==> src/rtl/lsu_mem_master_pkg.sv <==
// Shared types and constants for the LSU memory master: op field layout,
// size codes, FSM state encoding and the word-alignment helper.
package lsu_mem_master_pkg;

   localparam int LSU_W         = 32;
   localparam int LSU_OP_W      = 4;
   localparam int LSU_STORE_BIT = 3;
   localparam int LSU_UNS_BIT   = 2;

   localparam logic [1:0] LSU_SZ_B = 2'b00;
   localparam logic [1:0] LSU_SZ_H = 2'b01;
   localparam logic [1:0] LSU_SZ_W = 2'b10;

   typedef enum logic [1:0] {
      LSU_IDLE = 2'b00,
      LSU_RD   = 2'b01,
      LSU_WR   = 2'b10,
      LSU_RESP = 2'b11
   } lsu_state_e;

   function automatic logic [LSU_W-1:0] lsu_word_addr(input logic [LSU_W-1:0] a);
      return {a[LSU_W-1:2], 2'b00};
   endfunction

endpackage

==> src/rtl/lsu_mem_master_if.sv <==
// CPU request/response handshake plus word-wide memory port of the LSU.
// The master modport is the LSU side; slave is the CPU/memory environment.
interface lsu_mem_master_if
   import lsu_mem_master_pkg::*;
#(
   parameter int W = LSU_W
);
   logic                req_valid;
   logic                req_ready;
   logic [LSU_OP_W-1:0] req_op;
   logic [W-1:0]        req_addr;
   logic [W-1:0]        req_wdata;
   logic                resp_valid;
   logic                resp_ready;
   logic [W-1:0]        resp_rdata;
   logic                resp_err;
   logic                read_en;
   logic [W-1:0]        read_addr;
   logic [W-1:0]        read_data;
   logic                write_en;
   logic [W-1:0]        write_addr;
   logic [W-1:0]        write_data;

   modport master (
      input  req_valid, req_op, req_addr, req_wdata, resp_ready, read_data,
      output req_ready, resp_valid, resp_rdata, resp_err,
             read_en, read_addr, write_en, write_addr, write_data
   );

   modport slave (
      output req_valid, req_op, req_addr, req_wdata, resp_ready, read_data,
      input  req_ready, resp_valid, resp_rdata, resp_err,
             read_en, read_addr, write_en, write_addr, write_data
   );
endinterface

==> src/rtl/lsu_lane_align.sv <==
// Little-endian byte-lane datapath: load extract/extend, sub-word store
// merge and the misalignment / reserved-size check.
module lsu_lane_align
   import lsu_mem_master_pkg::*;
(
   input  logic [LSU_W-1:0] word_i,
   input  logic [LSU_W-1:0] wdata_i,
   input  logic [1:0]       offset_i,
   input  logic [1:0]       size_i,
   input  logic             uns_i,
   output logic [LSU_W-1:0] load_o,
   output logic [LSU_W-1:0] merge_o,
   output logic             misalign_o
);
   logic [4:0]  bsh_s;
   logic [4:0]  hsh_s;
   logic [7:0]  byte_s;
   logic [15:0] half_s;

   // Lane select by offset, then extend or merge according to size.
   always_comb begin
      bsh_s      = {offset_i, 3'b000};
      hsh_s      = {offset_i[1], 4'b0000};
      byte_s     = word_i[bsh_s +: 8];
      half_s     = word_i[hsh_s +: 16];
      load_o     = word_i;
      merge_o    = word_i;
      misalign_o = 1'b0;
      case (size_i)
         LSU_SZ_B: begin
            load_o              = {{(LSU_W-8){byte_s[7] & ~uns_i}}, byte_s};
            merge_o[bsh_s +: 8] = wdata_i[7:0];
         end
         LSU_SZ_H: begin
            load_o               = {{(LSU_W-16){half_s[15] & ~uns_i}}, half_s};
            merge_o[hsh_s +: 16] = wdata_i[15:0];
            misalign_o           = offset_i[0];
         end
         LSU_SZ_W: begin
            load_o     = word_i;
            merge_o    = wdata_i;
            misalign_o = |offset_i;
         end
         default: begin
            load_o     = {LSU_W{1'b0}};
            merge_o    = word_i;
            misalign_o = 1'b1;
         end
      endcase
   end
endmodule

==> src/rtl/lsu_mem_master.sv <==
// Load/store initiator: turns byte/half/word CPU requests into aligned word
// reads and writes (read-modify-write for sub-word stores).
module lsu_mem_master
   import lsu_mem_master_pkg::*;
#(
   parameter int W = LSU_W
)(
   input  logic clk,
   input  logic rst,
   lsu_mem_master_if.master bus
);
   lsu_state_e          state_q, state_d;
   logic [LSU_OP_W-1:0] op_q, op_d;
   logic [W-1:0]        addr_q, addr_d;
   logic [W-1:0]        wdata_q, wdata_d;
   logic [W-1:0]        resp_rdata_q, resp_rdata_d;
   logic [W-1:0]        write_data_q, write_data_d;
   logic                resp_valid_q, resp_valid_d;
   logic                resp_err_q, resp_err_d;
   logic                req_ready_q, req_ready_d;

   logic                idle_s;
   logic [1:0]          lane_off_s;
   logic [1:0]          lane_size_s;
   logic [W-1:0]        load_s;
   logic [W-1:0]        merge_s;
   logic                misalign_s;

   // In IDLE the lane unit checks the incoming request; afterwards it works on the latched one.
   assign idle_s      = (state_q == LSU_IDLE);
   assign lane_off_s  = idle_s ? bus.req_addr[1:0] : addr_q[1:0];
   assign lane_size_s = idle_s ? bus.req_op[1:0]   : op_q[1:0];

   lsu_lane_align u_lane (
      .word_i     (bus.read_data),
      .wdata_i    (wdata_q),
      .offset_i   (lane_off_s),
      .size_i     (lane_size_s),
      .uns_i      (op_q[LSU_UNS_BIT]),
      .load_o     (load_s),
      .merge_o    (merge_s),
      .misalign_o (misalign_s)
   );

   // Next-state and output-register computation for the four-state transaction FSM.
   always_comb begin
      state_d      = state_q;
      op_d         = op_q;
      addr_d       = addr_q;
      wdata_d      = wdata_q;
      resp_rdata_d = resp_rdata_q;
      write_data_d = write_data_q;
      resp_valid_d = resp_valid_q;
      resp_err_d   = resp_err_q;
      req_ready_d  = req_ready_q;
      case (state_q)
         LSU_IDLE: begin
            if (bus.req_valid) begin
               op_d         = bus.req_op;
               addr_d       = bus.req_addr;
               wdata_d      = bus.req_wdata;
               resp_rdata_d = {W{1'b0}};
               resp_err_d   = 1'b0;
               req_ready_d  = 1'b0;
               if (misalign_s) begin
                  state_d      = LSU_RESP;
                  resp_err_d   = 1'b1;
                  resp_valid_d = 1'b1;
               end else if (bus.req_op[LSU_STORE_BIT] && (bus.req_op[1:0] == LSU_SZ_W)) begin
                  state_d      = LSU_WR;
                  write_data_d = bus.req_wdata;
               end else begin
                  state_d = LSU_RD;
               end
            end else begin
               state_d = LSU_IDLE;
            end
         end
         LSU_RD: begin
            if (op_q[LSU_STORE_BIT]) begin
               state_d      = LSU_WR;
               write_data_d = merge_s;
            end else begin
               state_d      = LSU_RESP;
               resp_rdata_d = load_s;
               resp_valid_d = 1'b1;
            end
         end
         LSU_WR: begin
            state_d      = LSU_RESP;
            resp_valid_d = 1'b1;
         end
         LSU_RESP: begin
            if (bus.resp_ready) begin
               state_d      = LSU_IDLE;
               resp_valid_d = 1'b0;
               req_ready_d  = 1'b1;
            end else begin
               state_d = LSU_RESP;
            end
         end
         default: begin
            state_d      = LSU_IDLE;
            resp_valid_d = 1'b0;
            req_ready_d  = 1'b1;
         end
      endcase
   end

   // State and registered outputs; reset drops everything back to an idle, quiet port.
   always_ff @(posedge clk or negedge rst) begin
      if (!rst) begin
         state_q      <= LSU_IDLE;
         op_q         <= {LSU_OP_W{1'b0}};
         addr_q       <= {W{1'b0}};
         wdata_q      <= {W{1'b0}};
         resp_rdata_q <= {W{1'b0}};
         write_data_q <= {W{1'b0}};
         resp_valid_q <= 1'b0;
         resp_err_q   <= 1'b0;
         req_ready_q  <= 1'b1;
      end else begin
         state_q      <= state_d;
         op_q         <= op_d;
         addr_q       <= addr_d;
         wdata_q      <= wdata_d;
         resp_rdata_q <= resp_rdata_d;
         write_data_q <= write_data_d;
         resp_valid_q <= resp_valid_d;
         resp_err_q   <= resp_err_d;
         req_ready_q  <= req_ready_d;
      end
   end

   // Strobes decode straight from state so an asserted reset kills them at once.
   assign bus.read_en    = (state_q == LSU_RD);
   assign bus.write_en   = (state_q == LSU_WR);
   assign bus.read_addr  = lsu_word_addr(addr_q);
   assign bus.write_addr = lsu_word_addr(addr_q);
   assign bus.write_data = write_data_q;
   assign bus.req_ready  = req_ready_q;
   assign bus.resp_valid = resp_valid_q;
   assign bus.resp_rdata = resp_rdata_q;
   assign bus.resp_err   = resp_err_q;
endmodule

==> src/flat_wrapper.sv <==
// flat-port wrapper written by rule: the top's interface ports become plain ports
module lsu_mem_master_flat import lsu_mem_master_pkg::*;
#(
   parameter int W = LSU_W
)
  (clk, rst, bus_req_valid, bus_req_op, bus_req_addr, bus_req_wdata, bus_resp_ready, bus_read_data, bus_req_ready, bus_resp_valid, bus_resp_rdata, bus_resp_err, bus_read_en, bus_read_addr, bus_write_en, bus_write_addr, bus_write_data);
  lsu_mem_master_if #(.W(W)) bus_i ();
  input  logic clk;
  input  logic rst;
  input wire logic [$bits(bus_i.req_valid)-1:0] bus_req_valid;
  input wire logic [$bits(bus_i.req_op)-1:0] bus_req_op;
  input wire logic [$bits(bus_i.req_addr)-1:0] bus_req_addr;
  input wire logic [$bits(bus_i.req_wdata)-1:0] bus_req_wdata;
  input wire logic [$bits(bus_i.resp_ready)-1:0] bus_resp_ready;
  input wire logic [$bits(bus_i.read_data)-1:0] bus_read_data;
  output wire logic [$bits(bus_i.req_ready)-1:0] bus_req_ready;
  output wire logic [$bits(bus_i.resp_valid)-1:0] bus_resp_valid;
  output wire logic [$bits(bus_i.resp_rdata)-1:0] bus_resp_rdata;
  output wire logic [$bits(bus_i.resp_err)-1:0] bus_resp_err;
  output wire logic [$bits(bus_i.read_en)-1:0] bus_read_en;
  output wire logic [$bits(bus_i.read_addr)-1:0] bus_read_addr;
  output wire logic [$bits(bus_i.write_en)-1:0] bus_write_en;
  output wire logic [$bits(bus_i.write_addr)-1:0] bus_write_addr;
  output wire logic [$bits(bus_i.write_data)-1:0] bus_write_data;
  assign bus_i.req_valid = bus_req_valid;
  assign bus_i.req_op = bus_req_op;
  assign bus_i.req_addr = bus_req_addr;
  assign bus_i.req_wdata = bus_req_wdata;
  assign bus_i.resp_ready = bus_resp_ready;
  assign bus_i.read_data = bus_read_data;
  assign bus_req_ready = bus_i.req_ready;
  assign bus_resp_valid = bus_i.resp_valid;
  assign bus_resp_rdata = bus_i.resp_rdata;
  assign bus_resp_err = bus_i.resp_err;
  assign bus_read_en = bus_i.read_en;
  assign bus_read_addr = bus_i.read_addr;
  assign bus_write_en = bus_i.write_en;
  assign bus_write_addr = bus_i.write_addr;
  assign bus_write_data = bus_i.write_data;
  lsu_mem_master #(.W(W)) u_core (.clk(clk), .rst(rst), .bus(bus_i));
endmodule
==> config.mk <==
export PLATFORM = asap7
export DESIGN_NAME = lsu_mem_master_flat
export DESIGN_NICKNAME = d
export VERILOG_FILES = /design/src/rtl/lsu_mem_master_pkg.sv /design/src/rtl/lsu_mem_master_if.sv /design/src/rtl/lsu_lane_align.sv /design/src/rtl/lsu_mem_master.sv /design/src/flat_wrapper.sv
export SDC_FILE = /design/constraint.sdc
export NUM_CORES = 1
export LEC_CHECK = 0
export BUFFER_PORTS_ARGS = -buffer_cell BUFx3_ASAP7_75t_R
export CAP_MARGIN = 20
export CORE_MARGIN = 1
export CORE_UTILIZATION = 29
export CORNER = WC
export CTS_CLUSTER_SIZE = 24
export DETAILED_ROUTE_END_ITERATION = 10
export GPL_ROUTABILITY_DRIVEN = 0
export PLACE_DENSITY_LB_ADDON = 0.2
export SLEW_MARGIN = 20
export SYNTH_ARGS = -nofsm -noshare
export SYNTH_HDL_FRONTEND = slang
export SYNTH_SLANG_ARGS = --single-unit
==> constraint.sdc <==
# times in ps, capacitances in fF
create_clock -name clk -period 500 [get_ports clk]
set_input_delay 25 -clock clk [delete_from_list [all_inputs] [get_ports clk]]
set_output_delay 25 -clock clk [all_outputs]
set_load 5 [all_outputs]
==> summary.txt, run 1 <==
Die
  – Row count: 73
  – Core Footprint: 390 um2
  – Die Width: 21.8 um
  – Die H: 21.8 um
  – Initial Util: 0.292
  – Full die area: 476 um2
  – # IOs: 237

Placed design
  – Post-Place Cell Area: 140 um2
  – Cell count after placement: 1270
  – Port Buffer Count: roughly 230
  – DP HPWL: 2710 um

Worst setup path
  – Max Fanout on Critical Path: 17
  – Crit path required time: roughly 590 ps
  – R2R Setup Slk: -3 ps
  – Worst EP arrival: around 600 ps
  – Worst r2r dst: u_core.bus.write_data[5]$_DFFE_PN0P_
  – CP Launch Type: register
  – CP startpoint: u_core.state_q[0]$_DFF_PN0_
  – R2R Path Start: u_core.state_q[0]$_DFF_PN0_
  – Reg2Reg Depth: 8
  – Critical path class: register to register
  – CP endpoint kind: register

Global route
  – Tot GR Track Use: 0.0958
  – Largest net degree at the start of global routing: 66
  – Total gr overflow: 0
  – Vias in the first global route: 9740
  – Global-route wire length before repair: 5560 um

Yosys
  – Synth Register Bits: 137
  – Most common cell in the synthesized netlist: DFFASRHQNx1
  – Post-synth top area cell: DFFASRHQNx1
  – Netlist Area Pre-Place: 114 um2
  – Top post-synthesis cells by count: DFFASRHQNx1, INVx1, BUFx2
  – Synth Area per Inst: around 0.14 um2
  – Synth cell types: 30
  – Sequential area share after synthesis: 0.456
  – Primary FF master, synth: DFFASRHQNx1
  – Post-synthesis async set-or-reset flop share: 1.00
  – YS warnings: 1
  – Synth top area share: 0.456
  – Post-Synthesis Cells: 822
  – Synth top area cells: DFFASRHQNx1, AO21x1, BUFx2

Detailed routing
  – Post-route DRC violation count: 0
  – Wire length on M2: around 1400 um
  – Vias: roughly 11000
  – DR vias/cell: 6.55
  – Detail Route Antenna Nets: 0
  – Routed len/inst: 2.37 um
  – Initial DRT Pass Iterations: 4
  – Drt initial violations: roughly 280
  – DR WL M3: 1850 um
  – M4 wire len: roughly 430 um
  – Total wire length: 3910 um

Clocking
  – Num CTS Buffers: 17
  – TritonCTS clock tree: done
  – Htree depth: 4
  – TritonCTS Sinks: 137
  – CTS max path bufs: 2
  – Reg clk slew, reported paths: between 20 and 30 ps
  – CTS root buf: BUFx4
  – Worst skew pair latency: 127 ps

STA
  – Final setup viols: 15
  – RSZ-0062 raised after global routing: true
  – Fmax: 1.99 GHz
  – Endpoints failing hold: 0
  – Clock Skews: 7.60 ps
  – Final period util: 1.01
  – Setup ws final: -3.49 ps
  – Slew @ Worst Pin: roughly 160 ps
  – Tmin final: 503 ps
  – Max Slew Vio Count: 0
  – Hold WS: 4.40 ps
  – Normalized max-slew margin: 0.488

Power and ir drop
  – PwrDens: 11200 nW/um2
  – Tot Pwr: 0.00192 W
  – Worst VDD drop: 3.05 mV
  – Pleak: about 1800 nW

Cells and area
  – Fraction of layout cells with a size suffix above 1: 0.518
  – Final std cells w/o fill: 1652
  – Area Overhead vs Synth: 50.3%
  – Number of diodes: 0
  – Post-route cell area: approximately 170 um2
  – Nets: 1598

Worst hold path
  – Class of the worst hold path: input port to asynchronous set/reset pin

Run status
  – Outcome: finished with violations
  – Failing checks: negative setup slack

Job
  – Max-Cap Viols: 0
-- what timing repair did --
| item | in CTS | in global routing |
|---|---|---|
| gates cloned | 0 | 1 |
| hold buffers | 262 | 81 |
| endpoints found under the hold margin | 201 | 58 |
| setup buffers | 4 | 3 |
| endpoints found under the setup margin | 64 | 116 |
| pin swaps | 2 | 2 |
-- worst max-delay path by stage --
stage	endpoint	slack [ps]
after floorplan	u_core.bus.write_data[2]$_DFFE_PN0P_	-3
after global placement	u_core.bus.write_data[22]$_DFFE_PN0P_	-9
after detailed placement	u_core.bus.write_data[22]$_DFFE_PN0P_	-17
after CTS	u_core.bus.write_data[4]$_DFFE_PN0P_	-2
after global routing	u_core.bus.write_data[3]$_DFFE_PN0P_	-15
final	u_core.bus.write_data[5]$_DFFE_PN0P_	-3
-- metal layers --
layer	vias up	share of wire	track usage
M1	3989	-	-
M2	5887	0.37	0.207
M4	153	0.11	0.0409
M6	0	0	0
M5	2	0.045	0.0302
M3	793	0.47	0.191
M7	-	0	0
-- critical path, stage by stage (launching register included) --
cell	delay (ps)
DFFASRHQNx1	113
BUFx3	45
NAND2x2	25
AND3x1	46
AND5x1	64
AO211x2	51
BUFx6f	45
OA211x2	44
AO32x1	35
-- layout make-up --
cell class / count / area [um2]
clock buffers: 21 / 4.13
clock inverters: 10 / 0.802
fillers: 2034 / 218
inverters: 133 / 5.85
multi-input cells: 426 / 46.6
flip-flops and latches: 137 / 51.9
well taps: 146 / 4.26
tie cells: 141 / 6.17
repair buffers: 638 / 51.5
-- cell families (layout without fill, tap and decap cells) --
kind of cell,Yosys count,in the layout,share of synthesized area
AO/OA/AOI/OAI,285,286,0.299
buffers and inverters,258,802,0.136
flip-flops,137,137,0.456
other,2,141,0.000768
AND/OR/NAND/NOR,140,140,0.108
-- flip-flops by register name, indices dropped and copies added (netlist names), 2 cells and up --
name                   count
u_core.addr_q             32
u_core.bus.resp_rdata     32
u_core.bus.write_data     32
u_core.op_q                4
u_core.state_q             2
u_core.wdata_q            32
-- report_power, final --
part	internal (W)	leakage [nW]	switching, W
Clock	0.000141	97.0	0.000107
Sequential	0.000434	319	0.0000744
Combinational	0.000516	1390	0.000641
Total	0.00109	1800	0.000822
-- placed cells by master (no fill, tap or decap), types with 4 or more instances in the layout --
master / n
BUFx2: 375
BUFx3: 242
DFFASRHQNx1: 137
TIEHIx1: 137
INVx1: 132
AO21x1: 95
NOR2x1: 73
AO221x1: 50
OA211x2: 28
OA21x2: 24
AO22x1: 22
OR3x1: 20
BUFx10: 18
AND2x2: 17
AO32x1: 17
BUFx6f: 15
AO222x2: 14
AND3x1: 12
OAI21x1: 12
AO22x2: 11
NAND2x1: 10
OA31x2: 8
INVx3: 7
TIELOx1: 4
-- metrics by stage --
stage | utilization | setup slack, ps | setup TNS (ps)
floorplan | - | -2.86 | -17.1
global route | 0.439 | -15.4 | -384
detailed placement | 0.360 | -16.5 | -475
finish | 0.439 | -3.49 | -29.9
CTS | 0.423 | -2.45 | -9.29
global placement | 0.360 | -8.80 | -138
Note: power is estimated with default switching activity, not from simulation.
==> inputs of run 2 (changes only) <==
--- a/config.mk
+++ b/config.mk
@@ -8,7 +8,7 @@
 export BUFFER_PORTS_ARGS = -buffer_cell BUFx3_ASAP7_75t_R
 export CAP_MARGIN = 20
 export CORE_MARGIN = 1
-export CORE_UTILIZATION = 29
+export CORE_UTILIZATION = 49
 export CORNER = WC
 export CTS_CLUSTER_SIZE = 24
 export DETAILED_ROUTE_END_ITERATION = 10
@@ -18,3 +18,4 @@
 export SYNTH_ARGS = -nofsm -noshare
 export SYNTH_HDL_FRONTEND = slang
 export SYNTH_SLANG_ARGS = --single-unit
+export TNS_END_PERCENT = 100
==> run 2 against run 1 <==
Net effect:
- the flow now finishes without violations
- combinational power increased by 8%
- utilization increased by 30 points
- clock-buffer cell count decreased by 4
- via count increased by 1.3%
- wire length decreased by 9.5%
- clock skew increased by 0.92 ps
- final area decreased by 0.38%
- hold slack got worse by 2.3 ps
- register-to-register slack improved by 6 ps
- sequential share of layout area increased by 0.12 points
- global-route usage increased by 4.2 points
- die area decreased by 38%
- critical path type unchanged
- critical endpoint is now u_core.bus.write_data[11]$_DFFE_PN0P_
- largest cell class unchanged
- largest power group unchanged
==> summary.txt, run 2 (synthesis gave the netlist of run 1 again) <==
Run status
  – Outcome: finished, final reports clean (was finished with violations)

Clocking
  – Htree depth: 4 (unchanged)
  – Reg clk slew, reported paths: 27 ps (was 25 ps)
  – Num CTS Buffers: 17 (unchanged)
  – CTS root buf: BUFx4 (unchanged)
  – TritonCTS Sinks: 137 (unchanged)
  – TritonCTS clock tree: done (unchanged)
  – Worst skew pair latency: 125 ps (was 127 ps)
  – CTS max path bufs: 2 (unchanged)

Power and ir drop
  – Sw Pwr: 0.000864 W (was 0.000822 W)
  – PwrDens: 11800 nW/um2 (was 11200 nW/um2)
  – Switching Share: 0.429 (about the same)
  – Share of power burned in combinational logic: 0.622 (was 0.605)
  – Pleak: 1820 nW (was 1800 nW)
  – Pint: 0.00115 W (was 0.00109 W)
  – Power share of the sequential group: 0.253 (was 0.266)
  – Clk pwr share: 0.124 (was 0.129)
  – Worst VDD drop: 4.16 mV (was 3.05 mV)

STA
  – Slew @ Worst Pin: 154 ps (was 164 ps)
  – Endpoints failing hold: 0 (unchanged)
  – Setup ws final: 2.08 ps (was -3.49 ps)
  – Fmax: 2.01 GHz (was 1.99 GHz)
  – Max Slew Vio Count: 0 (unchanged)
  – Clock Skews: 8.52 ps (was 7.60 ps)
  – Final period util: 0.996 (was 1.01)
  – Normalized max-slew margin: 0.518 (was 0.488)
  – RSZ-0062 raised after global routing: true (unchanged)
  – Final setup viols: 0 (was 15)
  – Tmin final: 498 ps (was 503 ps)
  – Hold WS: 2.11 ps (was 4.40 ps)
  – Final TNS setup: 0 ps (was -29.9 ps)

Cells and area
  – Number of diodes: 0 (unchanged)
  – Area Overhead vs Synth: 49.7% (was 50.3%)
  – Most frequent cells in the layout: BUFx2, BUFx3, DFFASRHQNx1, TIEHIx1, INVx1 (unchanged)
  – Nets: 1574 (was 1598)
  – Commonest non-fill, non-tap cell in the layout: BUFx2 (unchanged)
  – Final Core Density: 0.743 (was 0.439)
  – Fraction of layout cells with a size suffix above 1: 0.518 (about the same)

Detailed routing
  – Vias: 10965 (was 10824)
  – M4 wire len: 539 um (was 430 um)
  – Total wire length: 3540 um (was 3910 um)
  – Drt initial violations: 348 (was 275)
  – Detail Route Antenna Nets: 0 (unchanged)
  – Routed len/inst: 2.22 um (was 2.37 um)
  – Post-route DRC violation count: 0 (unchanged)
  – Wire length on M2: 1100 um (was 1450 um)
  – Initial DRT Pass Iterations: 4 (unchanged)
  – DR WL M3: 1790 um (was 1850 um)
  – DR vias/cell: 6.87 (was 6.55)

Placed design
  – DP HPWL: 2330 um (was 2710 um)
  – Port Buffer Count: 232 (unchanged)
  – Place WS: -2.76 ps (was -16.5 ps)

Die
  – Initial Util: 0.496 (was 0.292)
  – Row count: 56 (was 73)
  – Core Footprint: 229 um2 (was 390 um2)
  – Full die area: 297 um2 (was 476 um2)
  – Die H: 17.2 um (was 21.8 um)
  – # IOs: 237 (unchanged)
  – Die Width: 17.2 um (was 21.8 um)

Global route
  – Vias in the first global route: 9919 (was 9740)
  – Global-route wire length before repair: 5210 um (was 5560 um)
  – Tot GR Track Use: 0.137 (was 0.0958)
  – Total gr overflow: 0 (unchanged)
  – Largest net degree at the start of global routing: 55 (was 66)

Worst setup path
  – Worst EP arrival: 589 ps (was 598 ps)
  – CP endpoint: u_core.bus.write_data[11]$_DFFE_PN0P_ (was u_core.bus.write_data[5]$_DFFE_PN0P_)
  – Critical path class: register to register (unchanged)
  – Max Fanout on Critical Path: 8 (was 17)
  – CP Launch Type: register (unchanged)
  – CP endpoint kind: register (unchanged)
  – CP startpoint: u_core.state_q[1]$_DFF_PN0_ (was u_core.state_q[0]$_DFF_PN0_)
  – R2R Setup Slk: 2 ps (was -3 ps)
  – Reg2Reg Depth: 9 (was 8)
  – Worst r2r dst: u_core.bus.write_data[11]$_DFFE_PN0P_ (was u_core.bus.write_data[5]$_DFFE_PN0P_)
  – Crit path required time: 591 ps (was 594 ps)
  – R2R Path Start: u_core.state_q[1]$_DFF_PN0_ (was u_core.state_q[0]$_DFF_PN0_)

Job
  – Max-Cap Viols: 0 (unchanged)

Worst hold path
  – Class of the worst hold path: input port to asynchronous set/reset pin (unchanged)
run 2: cell types whose count changed in the layout (fill, tap and decap cells not counted), sizes merged:
cell and change:
BUF -29, CKINVDC +4, INV +1, OA21 +1
run 2: stage by stage:
stage	instance area, um2	total power (W)	cells
after floorplan	120	0.00136	961
after global placement	139	0.00160	1235
after detailed placement	139	0.00161	1235
after CTS	166	0.00198	1541
after global routing	171	0.00207	1595
final	171	0.00202	1595
run 2: layout make-up:
class | count | area [um2]
Timing Repair Buffer | 613 | 50.2
Multi-Input combinational cell | 427 | 47.3
Clock buffer | 17 | 3.37
Tap cell | 112 | 3.27
Inverter | 133 | 5.86
Sequential cell | 137 | 51.9
Clock inverter | 15 | 2.46
Fill cell | 1118 | 58.9
Tie cell | 141 | 6.17
run 2: worst min path at each step:
stage | to | slack [ps] | cells past startpoint
3_3_place_gp | u_core.wdata_q[16]$_DFFE_PN0P_ | 47 | 1
5_1_grt | u_core.addr_q[3]$_DFFE_PN0P_ | -0.3 | 5
3_5_place_dp | u_core.wdata_q[16]$_DFFE_PN0P_ | 48 | 1
2_1_floorplan | u_core.bus.req_ready$_DFFE_PN1P_ | -18 | 0
4_1_cts | u_core.bus.write_data[15]$_DFFE_PN0P_ | -37 | 3
6_report | u_core.wdata_q[16]$_DFFE_PN0P_ | 2 | 5
run 2: power by group through the flow:
stage | registers [W] | clock network [W] | logic, W
floorplan | 0.000503 | 0 | 0.000860
global placement | 0.000513 | 0 | 0.00108
detailed placement | 0.000513 | 0 | 0.00109
CTS | 0.000509 | 0.000250 | 0.00122
global route | 0.000517 | 0.000259 | 0.00130
finish | 0.000511 | 0.000251 | 0.00125
run 2: metal layers:
layer  track usage  part of all wire  vias up
M1               -                 -     3944
M2           0.310              0.31     5786
M3           0.285              0.51     1100
M4          0.0429              0.15      135
M5          0.0329             0.032        0
M6               0                 0        0
M7               0                 0        -
run 2: critical path, stage by stage (launching register included):
cell	delay (ps)
DFFASRHQNx1	96
BUFx3	43
BUFx6f	31
AO21x1	41
OAI21x1	28
BUFx3	45
OR2x2	36
OA211x2	60
AO22x1	42
OA31x2	40
run 2: timing repair:
item                                   in CTS  in global routing
setup endpoints to repair                  42                 63
pin swaps                                   4                 31
cloned                                      4                  1
hold buffers                              258                 50
endpoints found under the hold margin     203                 53
setup buffers                              12                  4
==> inputs of run 3 (changes only) <==
--- a/config.mk
+++ b/config.mk
@@ -6,7 +6,6 @@
 export NUM_CORES = 1
 export LEC_CHECK = 0
 export BUFFER_PORTS_ARGS = -buffer_cell BUFx3_ASAP7_75t_R
-export CAP_MARGIN = 20
 export CORE_MARGIN = 1
 export CORE_UTILIZATION = 49
 export CORNER = WC
==> constraint.sdc (replaced) <==
# times in ps, capacitances in fF
create_clock -name clk -period 500 [get_ports clk]
set_input_delay 75 -clock clk [delete_from_list [all_inputs] [get_ports clk]]
set_output_delay 75 -clock clk [all_outputs]
set_load 1 [all_outputs]
==> run 3 against run 2 <==
Net effect:
- the run now ends with negative setup slack unresolved
- wire length down 9.0%
- die area unchanged
- sequential power about the same
- final area down 7.8%
- non-clock buffer count down 194
- clock skew down 0.19 ps
- critical path type unchanged
- largest cell class unchanged
- largest power group unchanged
- highest routed layer unchanged
==> summary.txt, run 3 (synthesis gave the netlist of run 1 again) <==
Placed design
  – DP HPWL: 2340 um (was 2330 um)
  – Port Buffer Count: 232 (unchanged)
  – Post-Place Cell Area: 140 um2 (was 139 um2)

Global route
  – Vias in the first global route: 9067 (was 9919)
  – Total gr overflow: 0 (unchanged)
  – Global-route wire length before repair: 4840 um (was 5210 um)
  – Tot GR Track Use: 0.127 (was 0.137)
  – Largest net degree at the start of global routing: 88 (was 55)

Run status
  – Failing checks: negative setup slack
  – Outcome: finished with violations (was finished, final reports clean)

Worst setup path
  – Critical path class: register to register (unchanged)
  – Crit path top cell by count: BUFx6f (was BUFx3)
  – CP Launch Type: register (unchanged)
  – CP max stage delay: 93 ps (was 96 ps)
  – Crit path max-delay cell type: DFFASRHQNx1 (unchanged)
  – Worst EP arrival: 600 ps (was 589 ps)
  – Crit path required time: 589 ps (was 591 ps)
  – Cell-by-cell listing of the critical path: BUFx6f -> BUFx12f -> NAND2x2 -> BUFx6f -> AND3x1 -> OR3x1 -> AO211x2 -> BUFx6f -> OA211x2 -> AO32x1 (was BUFx3 -> BUFx6f -> AO21x1 -> OAI21x1 -> BUFx3 -> OR2x2 -> OA211x2 -> AO22x1 -> OA31x2)
  – R2R Setup Slk: -11 ps (was 2 ps)
  – CP endpoint kind: register (unchanged)
  – Max Fanout on Critical Path: 8 (unchanged)

Power and ir drop
  – PwrDens: 11100 nW/um2 (was 11800 nW/um2)
  – Pleak: 1680 nW (was 1820 nW)
  – Worst VDD drop: 3.83 mV (was 4.16 mV)

Die
  – Die Width: 17.2 um (unchanged)
  – Row count: 56 (unchanged)
  – # IOs: 237 (unchanged)
  – Die H: 17.2 um (unchanged)
  – Core Footprint: 229 um2 (unchanged)
  – Initial Util: 0.496 (unchanged)
  – Full die area: 297 um2 (unchanged)

Cells and area
  – Post-route cell area: 157 um2 (was 171 um2)
  – Area Overhead vs Synth: 38.1% (was 49.7%)
  – Commonest non-fill, non-tap cell in the layout: BUFx3 (was BUFx2)
  – Most frequent cells in the layout: BUFx3, BUFx2, DFFASRHQNx1, TIEHIx1, INVx1 (was BUFx2, BUFx3, DFFASRHQNx1, TIEHIx1, INVx1)
  – Number of diodes: 0 (unchanged)
  – Nets: 1380 (was 1574)
  – Fraction of layout cells with a size suffix above 1: 0.447 (was 0.518)

STA
  – Max Slew Vio Count: 0 (unchanged)
  – Slew @ Worst Pin: 154 ps (about the same)
  – Tmin final: 511 ps (was 498 ps)
  – Endpoints failing hold: 0 (unchanged)
  – Setup ws final: -10.9 ps (was 2.08 ps)
  – Final TNS setup: -228 ps (was 0 ps)
  – Fmax: 1.96 GHz (was 2.01 GHz)
  – Normalized max-slew margin: 0.519 (was 0.518)
  – Final period util: 1.02 (was 0.996)
  – Clock Skews: 8.33 ps (was 8.52 ps)
  – Final setup viols: 32 (was 0)
  – RSZ-0062 raised after global routing: true (unchanged)

Clocking
  – TritonCTS clock tree: done (unchanged)
  – CTS max path bufs: 2 (unchanged)
  – Htree depth: 4 (unchanged)
  – Reg clk slew, reported paths: 24 ps (was 27 ps)
  – CTS root buf: BUFx4 (unchanged)
  – TritonCTS Sinks: 137 (unchanged)
  – Worst skew pair latency: 123 ps (was 125 ps)
  – Num CTS Buffers: 17 (unchanged)

Detailed routing
  – Drt initial violations: 308 (was 348)
  – DR vias/cell: 7.14 (was 6.87)
  – Vias: 10005 (was 10965)
  – Post-route DRC violation count: 0 (unchanged)
  – Detail Route Antenna Nets: 0 (unchanged)
  – Routed len/inst: 2.30 um (was 2.22 um)
  – Initial DRT Pass Iterations: 4 (unchanged)
  – Total wire length: 3220 um (was 3540 um)

Job
  – Max-Cap Viols: 0 (unchanged)

Worst hold path
  – Class of the worst hold path: input port to register (was input port to asynchronous set/reset pin)
run 3: stage by stage:
step / utilization / cells / power (W) / setup WS, ps / hold slack, ps
after CTS: 0.669 / 1369 / 0.00171 / -12.5 / 1.68
after floorplan: - / 961 / 0.00117 / -2.65 / 32.2
final: 0.685 / 1401 / 0.00175 / -10.9 / 5.98
after detailed placement: 0.608 / 1234 / 0.00142 / -5.62 / 85.1
after global placement: 0.608 / 1234 / 0.00141 / 0.673 / 83.7
after global routing: 0.685 / 1401 / 0.00180 / -22.1 / 0.149
run 3: report_power, final:
group | total [W] | internal (W) | leakage [nW] | switching [W]
combinational | 0.000989 | 0.000532 | 1260 | 0.000455
sequential | 0.000510 | 0.000434 | 319 | 0.0000760
clock | 0.000247 | 0.000137 | 98.2 | 0.000110
total | 0.00175 | 0.00110 | 1680 | 0.000641
run 3: final cells by class:
type | count | area (um2)
Clock inverter | 12 | 1.30
Tap cell | 112 | 3.27
Tie cell | 141 | 6.17
Fill cell | 1216 | 72.2
Timing Repair Buffer | 419 | 37.3
Inverter | 133 | 5.90
Sequential cell | 137 | 51.9
Multi-Input combinational cell | 427 | 47.5
Clock buffer | 20 | 3.92
run 3: path summary, 6_finish.rpt:
kind,startpoint,end,depth (start not counted)
min,bus_req_addr[21],u_core.addr_q[21]$_DFFE_PN0P_,3
max reg2reg,u_core.state_q[0]$_DFF_PN0_,u_core.bus.write_data[0]$_DFFE_PN0P_,10
min in group asynchronous,rst,u_core.wdata_q[17]$_DFFE_PN0P_,4
max,u_core.state_q[0]$_DFF_PN0_,u_core.bus.write_data[0]$_DFFE_PN0P_,10
min reg2reg,u_core.bus.req_ready$_DFFE_PN1P_,u_core.bus.req_ready$_DFFE_PN1P_,1
max in group asynchronous,rst,u_core.addr_q[31]$_DFFE_PN0P_,6
run 3: critical path, delay by kind of cell, from the launching register on:
| family | cells | cell delay (ps) |
|---|---|---|
| compound gates | 3 | 150 |
| buf+inv | 4 | 139 |
| simple gates | 3 | 93 |
| flops | 1 | 93 |
run 3: repair_timing:
item                                    4_1_cts  5_1_grt
pin swaps                                    28       32
endpoints found under the hold margin       174       39
resized for setup                            28       22
gates cloned                                  3        2
endpoints found under the setup margin       31       59
hold buffers                                 92       21
setup buffers                                 8        8
run 3: routing by layer:
metal,global-route usage,wire length (um),part of all wire
M2,0.290,1070,0.33
M3,0.263,1590,0.49
M4,0.0382,447,0.14
M5,0.0317,115,0.036
M6,0,0,0
M7,0,0,0
